===== src/rtl/bcd_uart_tx.sv =====
// Serial report stage: snapshots three BCD digits on a send request and
// transmits "<h><t><u>\r\n" as five UART 8N1 frames on oTx.
module bcd_uart_tx #(
   parameter int unsigned CLKS_PER_BIT = 5208
) (
   input  logic       iClk,
   input  logic       iRst_n,
   input  logic [3:0] iDigit1,
   input  logic [3:0] iDigit2,
   input  logic [3:0] iDigit3,
   input  logic       iSend,
   output logic       oTx,
   output logic       oBusy,
   output logic       oDone
);

   localparam int unsigned DIV_W    = $clog2(CLKS_PER_BIT);
   localparam logic [DIV_W-1:0] DIV_LAST = DIV_W'(CLKS_PER_BIT - 1);
   localparam logic [2:0]  LAST_IDX = 3'd4;
   localparam logic [2:0]  LAST_BIT = 3'd7;
   localparam logic [7:0]  ASCII_CR = 8'h0D;
   localparam logic [7:0]  ASCII_LF = 8'h0A;
   localparam logic [7:0]  ASCII_Q  = 8'h3F;
   localparam logic [7:0]  ASCII_0  = 8'h30;

   typedef enum logic [1:0] {
      S_IDLE,
      S_START,
      S_DATA,
      S_STOP
   } state_t;

   // Out-of-range digits are reported as '?'; the add is done at 8 bits.
   function automatic logic [7:0] to_ascii(input logic [3:0] d);
      logic [7:0] r;
      if (d > 4'd9) r = ASCII_Q;
      else          r = ASCII_0 + 8'(d);
      return r;
   endfunction

   function automatic logic [7:0] msg_byte(input logic [2:0] idx,
                                           input logic [3:0] d3,
                                           input logic [3:0] d2,
                                           input logic [3:0] d1);
      logic [7:0] r;
      case (idx)
         3'd0:    r = to_ascii(d3);
         3'd1:    r = to_ascii(d2);
         3'd2:    r = to_ascii(d1);
         3'd3:    r = ASCII_CR;
         default: r = ASCII_LF;
      endcase
      return r;
   endfunction

   state_t            state_q;
   logic [DIV_W-1:0]  div_q;
   logic [2:0]        bit_q;
   logic [2:0]        idx_q;
   logic [7:0]        shift_q;
   logic [3:0]        dig1_q;
   logic [3:0]        dig2_q;
   logic [3:0]        dig3_q;
   logic              tx_q;
   logic              busy_q;
   logic              done_q;

   logic              bit_end;
   logic [7:0]        first_byte;
   logic [7:0]        next_byte;

   // Byte 0 comes straight from the inputs; later bytes from the snapshot.
   always_comb begin
      bit_end    = (div_q == DIV_LAST);
      first_byte = msg_byte(3'd0, iDigit3, iDigit2, iDigit1);
      next_byte  = msg_byte(idx_q + 3'd1, dig3_q, dig2_q, dig1_q);
   end

   always_ff @(posedge iClk or negedge iRst_n) begin
      if (!iRst_n) begin
         state_q <= S_IDLE;
         div_q   <= '0;
         bit_q   <= '0;
         idx_q   <= '0;
         shift_q <= '0;
         dig1_q  <= '0;
         dig2_q  <= '0;
         dig3_q  <= '0;
         tx_q    <= 1'b1;
         busy_q  <= 1'b0;
         done_q  <= 1'b0;
      end else begin
         done_q <= 1'b0;
         case (state_q)
            S_IDLE: begin
               tx_q   <= 1'b1;
               busy_q <= 1'b0;
               div_q  <= '0;
               bit_q  <= '0;
               if (iSend) begin
                  dig1_q  <= iDigit1;
                  dig2_q  <= iDigit2;
                  dig3_q  <= iDigit3;
                  idx_q   <= '0;
                  shift_q <= first_byte;
                  tx_q    <= 1'b0;
                  busy_q  <= 1'b1;
                  state_q <= S_START;
               end
            end

            S_START: begin
               if (bit_end) begin
                  div_q   <= '0;
                  bit_q   <= '0;
                  tx_q    <= shift_q[0];
                  state_q <= S_DATA;
               end else begin
                  div_q <= div_q + 1'b1;
               end
            end

            // LSB-first: the line always shows shift_q[0]; shift on each boundary.
            S_DATA: begin
               if (bit_end) begin
                  div_q <= '0;
                  if (bit_q == LAST_BIT) begin
                     tx_q    <= 1'b1;
                     state_q <= S_STOP;
                  end else begin
                     bit_q   <= bit_q + 3'd1;
                     shift_q <= {1'b0, shift_q[7:1]};
                     tx_q    <= shift_q[1];
                  end
               end else begin
                  div_q <= div_q + 1'b1;
               end
            end

            S_STOP: begin
               if (bit_end) begin
                  div_q <= '0;
                  if (idx_q == LAST_IDX) begin
                     tx_q    <= 1'b1;
                     busy_q  <= 1'b0;
                     done_q  <= 1'b1;
                     state_q <= S_IDLE;
                  end else begin
                     idx_q   <= idx_q + 3'd1;
                     shift_q <= next_byte;
                     tx_q    <= 1'b0;
                     state_q <= S_START;
                  end
               end else begin
                  div_q <= div_q + 1'b1;
               end
            end

            default: begin
               tx_q    <= 1'b1;
               busy_q  <= 1'b0;
               state_q <= S_IDLE;
            end
         endcase
      end
   end

   assign oTx   = tx_q;
   assign oBusy = busy_q;
   assign oDone = done_q;

endmodule


===== config.mk =====
export PLATFORM = ihp-sg13g2
export DESIGN_NAME = bcd_uart_tx
export DESIGN_NICKNAME = d
export VERILOG_FILES = /design/src/rtl/bcd_uart_tx.sv
export SDC_FILE = /design/constraint.sdc
export NUM_CORES = 1
export LEC_CHECK = 0
export ABC_AREA = 1
export ABC_CLOCK_PERIOD_IN_PS = 1500
export BUFFER_PORTS_ARGS = -buffer_cell sg13g2_buf_2
export CORE_MARGIN = 22
export CORE_UTILIZATION = 54
export DETAILED_ROUTE_END_ITERATION = 10
export HOLD_SLACK_MARGIN = 0.12
export PLACE_DENSITY_LB_ADDON = 0.12
export SETUP_SLACK_MARGIN = 0.2
export SLEW_MARGIN = 0
export SYNTH_ARGS = -nofsm -noshare
export SYNTH_HDL_FRONTEND = slang
export SYNTH_SLANG_ARGS = --single-unit

===== constraint.sdc =====
create_clock -name iClk -period 1.5 [get_ports iClk]
set_input_delay 0.3 -clock iClk [delete_from_list [all_inputs] [get_ports iClk]]
set_output_delay 0.3 -clock iClk [all_outputs]
set_load 0.005 [all_outputs]

# Yosys cells after proc, flatten, opt, wreduce, memory -nomap -nowiden
# Index checks and enable logic that the tools add are counted.
[word_totals] regBits=44 latch_bits=0 mem_bits_rw=0 rom_bits=0 in_bits=15 n_memories=0
[classes] add_sub_neg=7 multipliers=0 div_mod_pow=0 order_cmp=4 n_eq_ne=17 shift=0 n_mux=41 n_bitwise=0 reduce_logical=13
[ops] op="$mux 8" n=5
[ops] op="$pmux 8 s4" n=1
[ops] op="$add 6x4->7 const A" n=4
[ops] op="$mux 7" n=4
[ops] op="$pmux 13 s2" n=1
[ops] op="$pmux 8 s3" n=1
[ops] op="$mux 3" n=6
[ops] op="$gt 4x4->1 const B" n=4
[ops] op="$ne 2x2->1 const B" n=8
[ops] op="$add 13x1->13 const B" n=1
[ops] op="$eq 13x13->1 const B" n=1
[ops] op="$mux 13" n=1
[ops] op="$mux 1" n=12
[ops] op="$mux 2" n=5
[ops] op="$pmux 3 s3" n=1
[ops] op="$pmux 2 s4" n=1
[ops] op="$reduce_and 4->1" n=2
[ops] op="$add 3x1->3 const B" n=2
[ops] op="$eq 3x2->1 const B" n=2
[ops] op="$eq 3x3->1 const B" n=2
[ops] op="$pmux 3 s2" n=1
[ops] op="$reduce_and 3->1" n=2
[ops] op="$reduce_and 6->1" n=1
[ops] op="$reduce_bool 3->1" n=2
[ops] op="11 further kinds" n=12

# Logic depth before layout (Yosys ltp)
# Gate-level depths: netlist of the first run.
[logic_depth] ltp_word=6 ltp_mapped=11

# Worst setup path after synthesis of the first run
# Ideal clock, no wire load.
[synth_path] path_type="register to register" from="reg div_q[0]" to="reg div_q[12]" arrival_ns=1.080 slack_ns=0.301 path_stages_with_launch=8 cell_sequence="dfrbpq_1 -> nand3_1 -> nor3_2 -> nand4_1 -> nor3_2 -> nand3_1 -> nand2b_2 -> nor2b_2"
[synth_via] elab_chain_cells=3 word_cells_on_any_way=4 cone_classes="add/sub: 1; eq/ne: 1; mux: 2"
[synth_lines] element="start: declaration" line_no="57" text="logic [DIV_W-1:0] div_q;"
[synth_lines] element="start signal: assignment" line_no="119" text="div_q <= div_q + 1'b1;"
[synth_lines] element="start signal: assignment" line_no="136" text="div_q <= div_q + 1'b1;"
[synth_lines] element="start signal: assignment" line_no="155" text="div_q <= div_q + 1'b1;"
[synth_lines] element="$add 13x1->13 / $eq 13x13->1 (equally long branches)"
[synth_lines] element="$mux 13 *" line_no="113, 125, 141"
[synth_lines] element="$pmux 13 s2 *" line_no="94" text="case (state_q)"
# Every way passes the cells marked *; elsewhere a longest branch is shown, timed or not.
# A chain may end at the register's enable or synchronous reset.

# Worst setup path in the final report of the first run
[layout_path] from="reg div_q[11]" to="reg shift_q[4]"
[layout_via] elab_chain_cells=3 word_cells_on_any_way=4 cone_classes="eq/ne: 3; reduce/logical: 1"
[layout_lines] element="$eq 13x13->1 *" line_no="74" text="bit_end = (div_q == DIV_LAST);"
[layout_lines] element="$ne 2x2->1 (no source line)"
[layout_lines] element="$reduce_and 6->1 (no source line) *"
[layout_lines] element="end signal: assignment" line_no="105" text="shift_q <= first_byte;"
[layout_lines] element="end signal: assignment" line_no="132" text="shift_q <= {1'b0, shift_q[7:1]};"
[layout_lines] element="end signal: assignment" line_no="150" text="shift_q <= next_byte;"
[layout_lines] element="end: declaration" line_no="60" text="logic [7:0] shift_q;"
# Marked as above.

==> metrics.txt, run 1 <==
top cell type's share of synthesized area=0.5243; Sink Count=42; CTS Buf Count=9; cells after synthesis=260; crit share post-route=0.8630; Crit Path Class=reg -> reg; PwrDens=roughly 840 nW/um^2; RSZ-0062 raised after global routing=true; cells along the critical path=inv_2, nand4_1, nor4_2, inv_1, nand2_2, nand2_2, inv_1, nand2_2, buf_8, o21ai_1; antenna viol nets, final=0; Final #Nets=330; Final Max Slew Viols=0; Via-to-Cell Ratio=about 5.9; largest area contributor in the netlist=dfrbpq_1; Core Box Area=between 7000 and 8000 sq um; Placer Congestion=approximately 0.47; I/O Buffers=17; outcome=finished clean; Worst Setup EP=shift_q[4]; Final WS setup=just over 200 ps; CTS Root Cell=buf_4; worst hold slack=240.6 ps; Area Growth Syn to Fin=15.07%; layout cell share with drive strength beyond 1=0.1850; pin count of the biggest net entering global routing=9; H-tree levels=3; Setup crit start=div_q[11]; Final Skew=between 5 and 6 ps; later-pin clock latency in the skew report=230 ps; 1st-iter DRT viols=~100; CTS tree=built; Remaining DRCs=0; Max stage delay on crit path=between 200 and 300 ps; setup TNS=0 ps; max_cap viols=0; Yosys Warn Count=1; Worst Reg-to-Reg Cells=10; wire length per cell=21.81 microns; drt total wl=6957 microns; HP Class=in -> reg; first-pass GRT wire length=around 11000 microns; setup violators final=0; R2R Path Start=div_q[11]; Top Ports=18; vias in the first global route=~1900; initial antenna violation count=0; minimum clock period after layout=roughly 1300 ps; fin util=0.6392; Peak Freq=772.5 MHz; Die Width=~130 microns; Hold Vio Cnt, Final=0; worst-margin pin slew=between 200 and 300 ps; CTS clk-pin slew, worst paths=40 ps; HPWL after DPL=~5200 microns; CP Max Fanout=8; chip height=129.3 microns; Tapcell Cnt=0; # diodes=0; ys flop type=dfrbpq_1; fin cells=319; vias post-DR=1876; static leakage=0.1771 uW; # rows=22; DIE AREA=approximately 17000 sq um; post-synthesis sequential element count=between 40 and 50; synth top area cells=dfrbpq_1 (52%), nor2_1 (7.0%), o21ai_1 (6.2%); Crit-path slowest cell=nor4_2; maximum vdd drop=between 0.007 and 0.008 V; max-fanout violation count=0; required time worst endpoint=roughly 1600 ps; mapped cell area=between 3000 and 4000 sq um; sequential share of the synthesized area=0.5243; Syn Nets=275; CP most frequent cell=nand2_2; worst path arrival time=about 1400 ps; Rel. slew slack=0.8958; Max Buffers Root-to-Sink=2; 1st-pass router iterations=4; hold bufs inserted after CTS=0; R2R Setup Slk=210 ps; crit start category=flip-flop; Setup WS pre-CTS=roughly 49 ps; GRT Total Usage=0.06211; Critical R2R Capture=shift_q[4]; Syn Area/Cell=~15 sq um; initial core utilization=0.5555; remaining global-route overflow=0; count of cell types in the netlist=28; dpl cells=287; CP Capture Type=flip-flop
-- final cells by class --
type,count,area [sq um]
fillers,387,2549
flip-flops and latches,42,2065
multi-input cells,174,1655
repair buffers,48,408.2
inverters,40,225.0
clock buffers,9,130.6
clock inverters,6,32.66
-- power breakdown --
part           internal (uW)  switching [uW]
Clock                    232             255
Combinational            464             650
Sequential              2030             169
Total                   2730            1070
-- worst min path at each step --
stage | endpoint | startpoint | slack, ps | cells after the start
5_1_grt | dig1_q[3] | iDigit1[3] | 220 | 3
4_1_cts | dig1_q[3] | iDigit1[3] | 230 | 3
3_5_place_dp | div_q[0] | div_q[0] | 280 | 1
2_1_floorplan | div_q[0] | div_q[0] | 260 | 1
6_report | dig1_q[3] | iDigit1[3] | 240 | 3
3_3_place_gp | div_q[0] | div_q[0] | 280 | 1
-- cell usage in the layout, fill, tap and decap left out, types with 7 or more instances in the layout --
cell and count:
inv_1 42, dfrbpq_1 38, nor2_1 36, nand2_1 31, o21ai_1 27, buf_2 24, buf_1 23, nor3_1 13
a21oi_1 10, buf_4 9, nand3_1 8, nand4_1 8, mux2_1 7
-- kinds of logic after synthesis --
kind of cell,count (synthesis),synth area share
AND/OR/NAND/NOR,122,0.2682
buffers and inverters,44,0.06519
AO/OA/AOI/OAI,43,0.1026
flip-flops,42,0.5243
multiplexers,7,0.03236
XOR/XNOR,2,0.007397
-- timing repair --
item / CTS / global route
gates cloned: 0 / 0
setup endpoints to repair: 11 / 23
setup buffers: 8 / 9
pin swaps: 6 / 11
resized for setup: 4 / 17
endpoints found under the hold margin: 0 / 0
-- critical path, delay by kind of cell, from the launching register on --
family	cells	cell delay, ps
flip-flops	1	200
AND/OR/NAND/NOR	5	600
AO/OA/AOI/OAI	1	90
buffers and inverters	4	270
-- Yosys cell counts (all sizes together) (3+ instances only) --
cell type and count:
dfrbpq 42, inv 40, nor2 40, nand2 35
o21ai 27, nor3 17, a21oi 11, nand3 8
nand4 8, mux2 7, a22oi 4, buf 4
nor4 4, nand3b 3
-- state kept, by name, indices dropped and copies added (netlist names) --
signal / cells
bit_q: 3
dig1_q: 4
dig2_q: 4
dig3_q: 4
div_q: 13
idx_q: 3
oBusy: 1
oDone: 1
oTx: 1
shift_q: 6
state_q: 2
-- metrics by stage --
stage | total power (uW) | area [sq um]
6_report | 3801 | 4516
4_1_cts | 3728 | 4389
5_1_grt | 4024 | 4516
2_1_floorplan | 2931 | 3925
3_3_place_gp | 3198 | 4150
3_5_place_dp | 3227 | 4150
-- layer usage --
metal	track usage	up-vias	routed length (microns)
Metal2	0.1629	833	3811
Metal5	0	-	0
Metal4	0	0	183
Metal3	0.09417	36	2962
Metal1	-	1007	-
(Power assumes the default switching activity.)
==> inputs of run 2 (changes only) <==
Settings changed: ABC_AREA 1 to unset, CORE_UTILIZATION 54 to 24, REMOVE_ABC_BUFFERS set to 1.
==> run 2 against run 1 <==
  * Sequential cell count did not move
  * Design area increased by 0.28%
  * Synthesized cell count shrank 7.7%
  * Worst setup slack improved by 91 ps
  * Clock power grew 2%
  * Largest power group unchanged
  * Highest routed layer is now Metal5
==> metrics.txt, run 2 <==
outcome=finished clean; most frequent cell after synthesis=dfrbpq_1; Hold Vio Cnt, Final=0; synth top area cells=dfrbpq_1 (50%), mux2_1 (8.9%), nor2_1 (4.4%); Seq pwr share=0.703; setup TNS=0 ps; Largest Register=div_q; Final #Nets=roughly 300; Sw Ratio=0.1868; PwrDens=around 560 nW/um^2; static leakage=a little under 0.8 uW; fin cells=around 290; first-pass GRT wire length=roughly 12000 microns; GRT Total Usage=0.03474; worst path arrival time=1320 ps; Setup crit start=div_q[0]; Core Box Area=16720 sq um; max reg flops=13; Rel. slew slack=0.8983; vias post-DR=approximately 1700; Final Max Slew Viols=0; HP Class=in -> reg; Logic pwr share=0.101; dpl cells=269; crit start category=flip-flop; maximum vdd drop=0.003108 V; R2R Path Start=div_q[0]; wire length per cell=around 26 microns; Crit-path slowest cell=dfrbpq_1; Pint=just over 2000 uW; WHS Path Cells=2; ys flop type=dfrbpq_1; commonest non-fill, non-tap cell in the layout=dfrbpq_1; clock network fraction of total power=0.196; DIE AREA=between 30000 and 40000 sq um; Critical R2R Capture=shift_q[1]; vias in the first global route=1895; CP Max Fanout=6; CP Capture Type=flip-flop; Sink Count=42; I/O Buffers=17; Die Width=approximately 170 microns; WL Metal2=about 3900 microns; remaining global-route overflow=0; Syn Area/Cell=between 15 and 20 sq um; Area Growth Syn to Fin=10.69%; cells along the critical path=nand3_1, nor2_1, and3_2, o21ai_1, buf_4, mux2_1; hold bufs inserted after CTS=0; Metal3 wire length=3428 microns; Max stage delay on crit path=around 230 ps; post-synthesis sequential element count=42; count of cell types in the netlist=30; chip height=approximately 170 microns; H-tree levels=3; synth cell count leaders=dfrbpq_1 (42), nor2_1 (25), mux2_1 (20); Peak Freq=around 830 MHz; most frequent cells in the layout=dfrbpq_1 (42), nor2_1 (25), buf_2 (21); max_cap viols=0; CTS Root Cell=buf_4; Crit Path Class=reg -> reg; Max Buffers Root-to-Sink=2; # rows=34; crit share post-route=0.8023; HPWL after DPL=5728 microns; setup violators final=0; top cell type's share of synthesized area=0.5029; Via-to-Cell Ratio=about 6; Final Skew=4.691 ps; 1st-iter DRT viols=24; CTS clk-pin slew, worst paths=~50 ps; top flop regs=div_q: 13 flops, shift_q: 6 flops; CTS Buf Count=9; pin count of the biggest net entering global routing=9; R2R Setup Slk=around 300 ps; Worst Reg-to-Reg Cells=6; Top Ports=18; minimum clock period after layout=about 1200 ps; worst-margin pin slew=255.1 ps; Tapcell Cnt=0; antenna viol nets, final=0; RSZ-0062 raised after global routing=true; sequential share of the synthesized area=0.5029; initial antenna violation count=0; Metal4 routed WL=just under 80 microns; drt total wl=approximately 7400 microns; max-fanout violation count=0; later-pin clock latency in the skew report=between 200 and 250 ps; CTS tree=built; Yosys Warn Count=1; required time worst endpoint=about 1600 ps; largest area contributor in the netlist=dfrbpq_1; switching component of the power=473.5 uW; Worst Setup EP=shift_q[1]; 1st-pass router iterations=4; cells after synthesis=240; # diodes=0; Remaining DRCs=0; Placer Congestion=roughly 0.49; initial core utilization=0.2447; mapped cell area=between 4000 and 5000 sq um; layout cell share with drive strength beyond 1=0.1289
==> run 2: cell count changes in the layout (fill, tap and decap cells not counted), sizes merged, moves of 4 or more <==
cell	delta
xnor2	+8
mux2	+13
nor2	-15
xor2	+4
nand3	+5
buf	-5
nand2	-16
nand2b	+12
o21ai	-8
nor3	-11
inv	-32
==> run 2: cell families (layout without fill, tap and decap cells) <==
group	after synthesis	count (layout)	share of synthesized area
compound gates	44	44	0.1059
xor+xnor	14	14	0.04967
buf+inv	19	66	0.03415
flops	42	42	0.5029
mux	20	20	0.08870
simple gates	101	101	0.2186
==> run 2: metrics by stage <==
stage | worst slack, ps | total power, uW | util | hold slack, ps | cell area, sq um
floorplan | 101.3 | 1961 | - | 264.7 | 3997
global placement | 241.3 | 2066 | 0.2586 | 283.3 | 4324
detailed placement | 195.5 | 2064 | 0.2586 | 282.3 | 4324
CTS | 236.4 | 2570 | 0.2693 | 235.5 | 4502
global route | 186.9 | 2663 | 0.2709 | 210.0 | 4529
finish | 296.5 | 2535 | 0.2709 | 252.0 | 4529
==> run 2: metal layers <==
layer,track usage,share of wire,vias to the layer above
Metal5,0,0.00081,-
Metal1,-,-,963
Metal2,0.08382,0.53,762
Metal3,0.05801,0.46,22
Metal4,0,0.010,2
==> run 2: area by class of cell <==
cell class / count / area [sq um]
Timing Repair Buffer: 43 / 364.7
Fill cell: 1165 / 12190
Clock buffer: 9 / 130.6
Clock inverter: 6 / 32.66
Sequential cell: 42 / 2058
Inverter: 8 / 45.36
Multi-Input combinational cell: 179 / 1898
==> run 2: worst max-delay path: cells and delay by family, from the launching register on <==
| family | cells | cell delay, ps |
|---|---|---|
| and+or+nand+nor | 3 | 540 |
| muxes | 1 | 130 |
| buffers and inverters | 1 | 110 |
| DFF | 1 | 230 |
| AOI/OAI and AO/OA | 1 | 80 |
==> run 2: worst min path at each step <==
stage | start | end | slack (ps)
after floorplan | bit_q[1] | bit_q[1] | 260
after global placement | bit_q[1] | bit_q[1] | 280
after detailed placement | bit_q[1] | bit_q[1] | 280
after CTS | iDigit1[1] | dig1_q[1] | 240
after global routing | iDigit1[3] | dig1_q[3] | 210
final | iDigit1[1] | dig1_q[1] | 250
==> run 2: repair_timing <==
item / in CTS / in global routing
resized for setup: 0 / 1
setup endpoints to repair: 6 / 15
endpoints found under the hold margin: 0 / 0
setup buffers: 1 / 2
pin swaps: 1 / 2
==> run 2: power by group through the flow <==
stage          registers, uW  clock network (uW)  logic, uW
2_1_floorplan           1780                   0        178
3_3_place_gp            1800                   0        265
3_5_place_dp            1800                   0        261
4_1_cts                 1780                 524        261
5_1_grt                 1800                 568        296
6_report                1780                 497        255
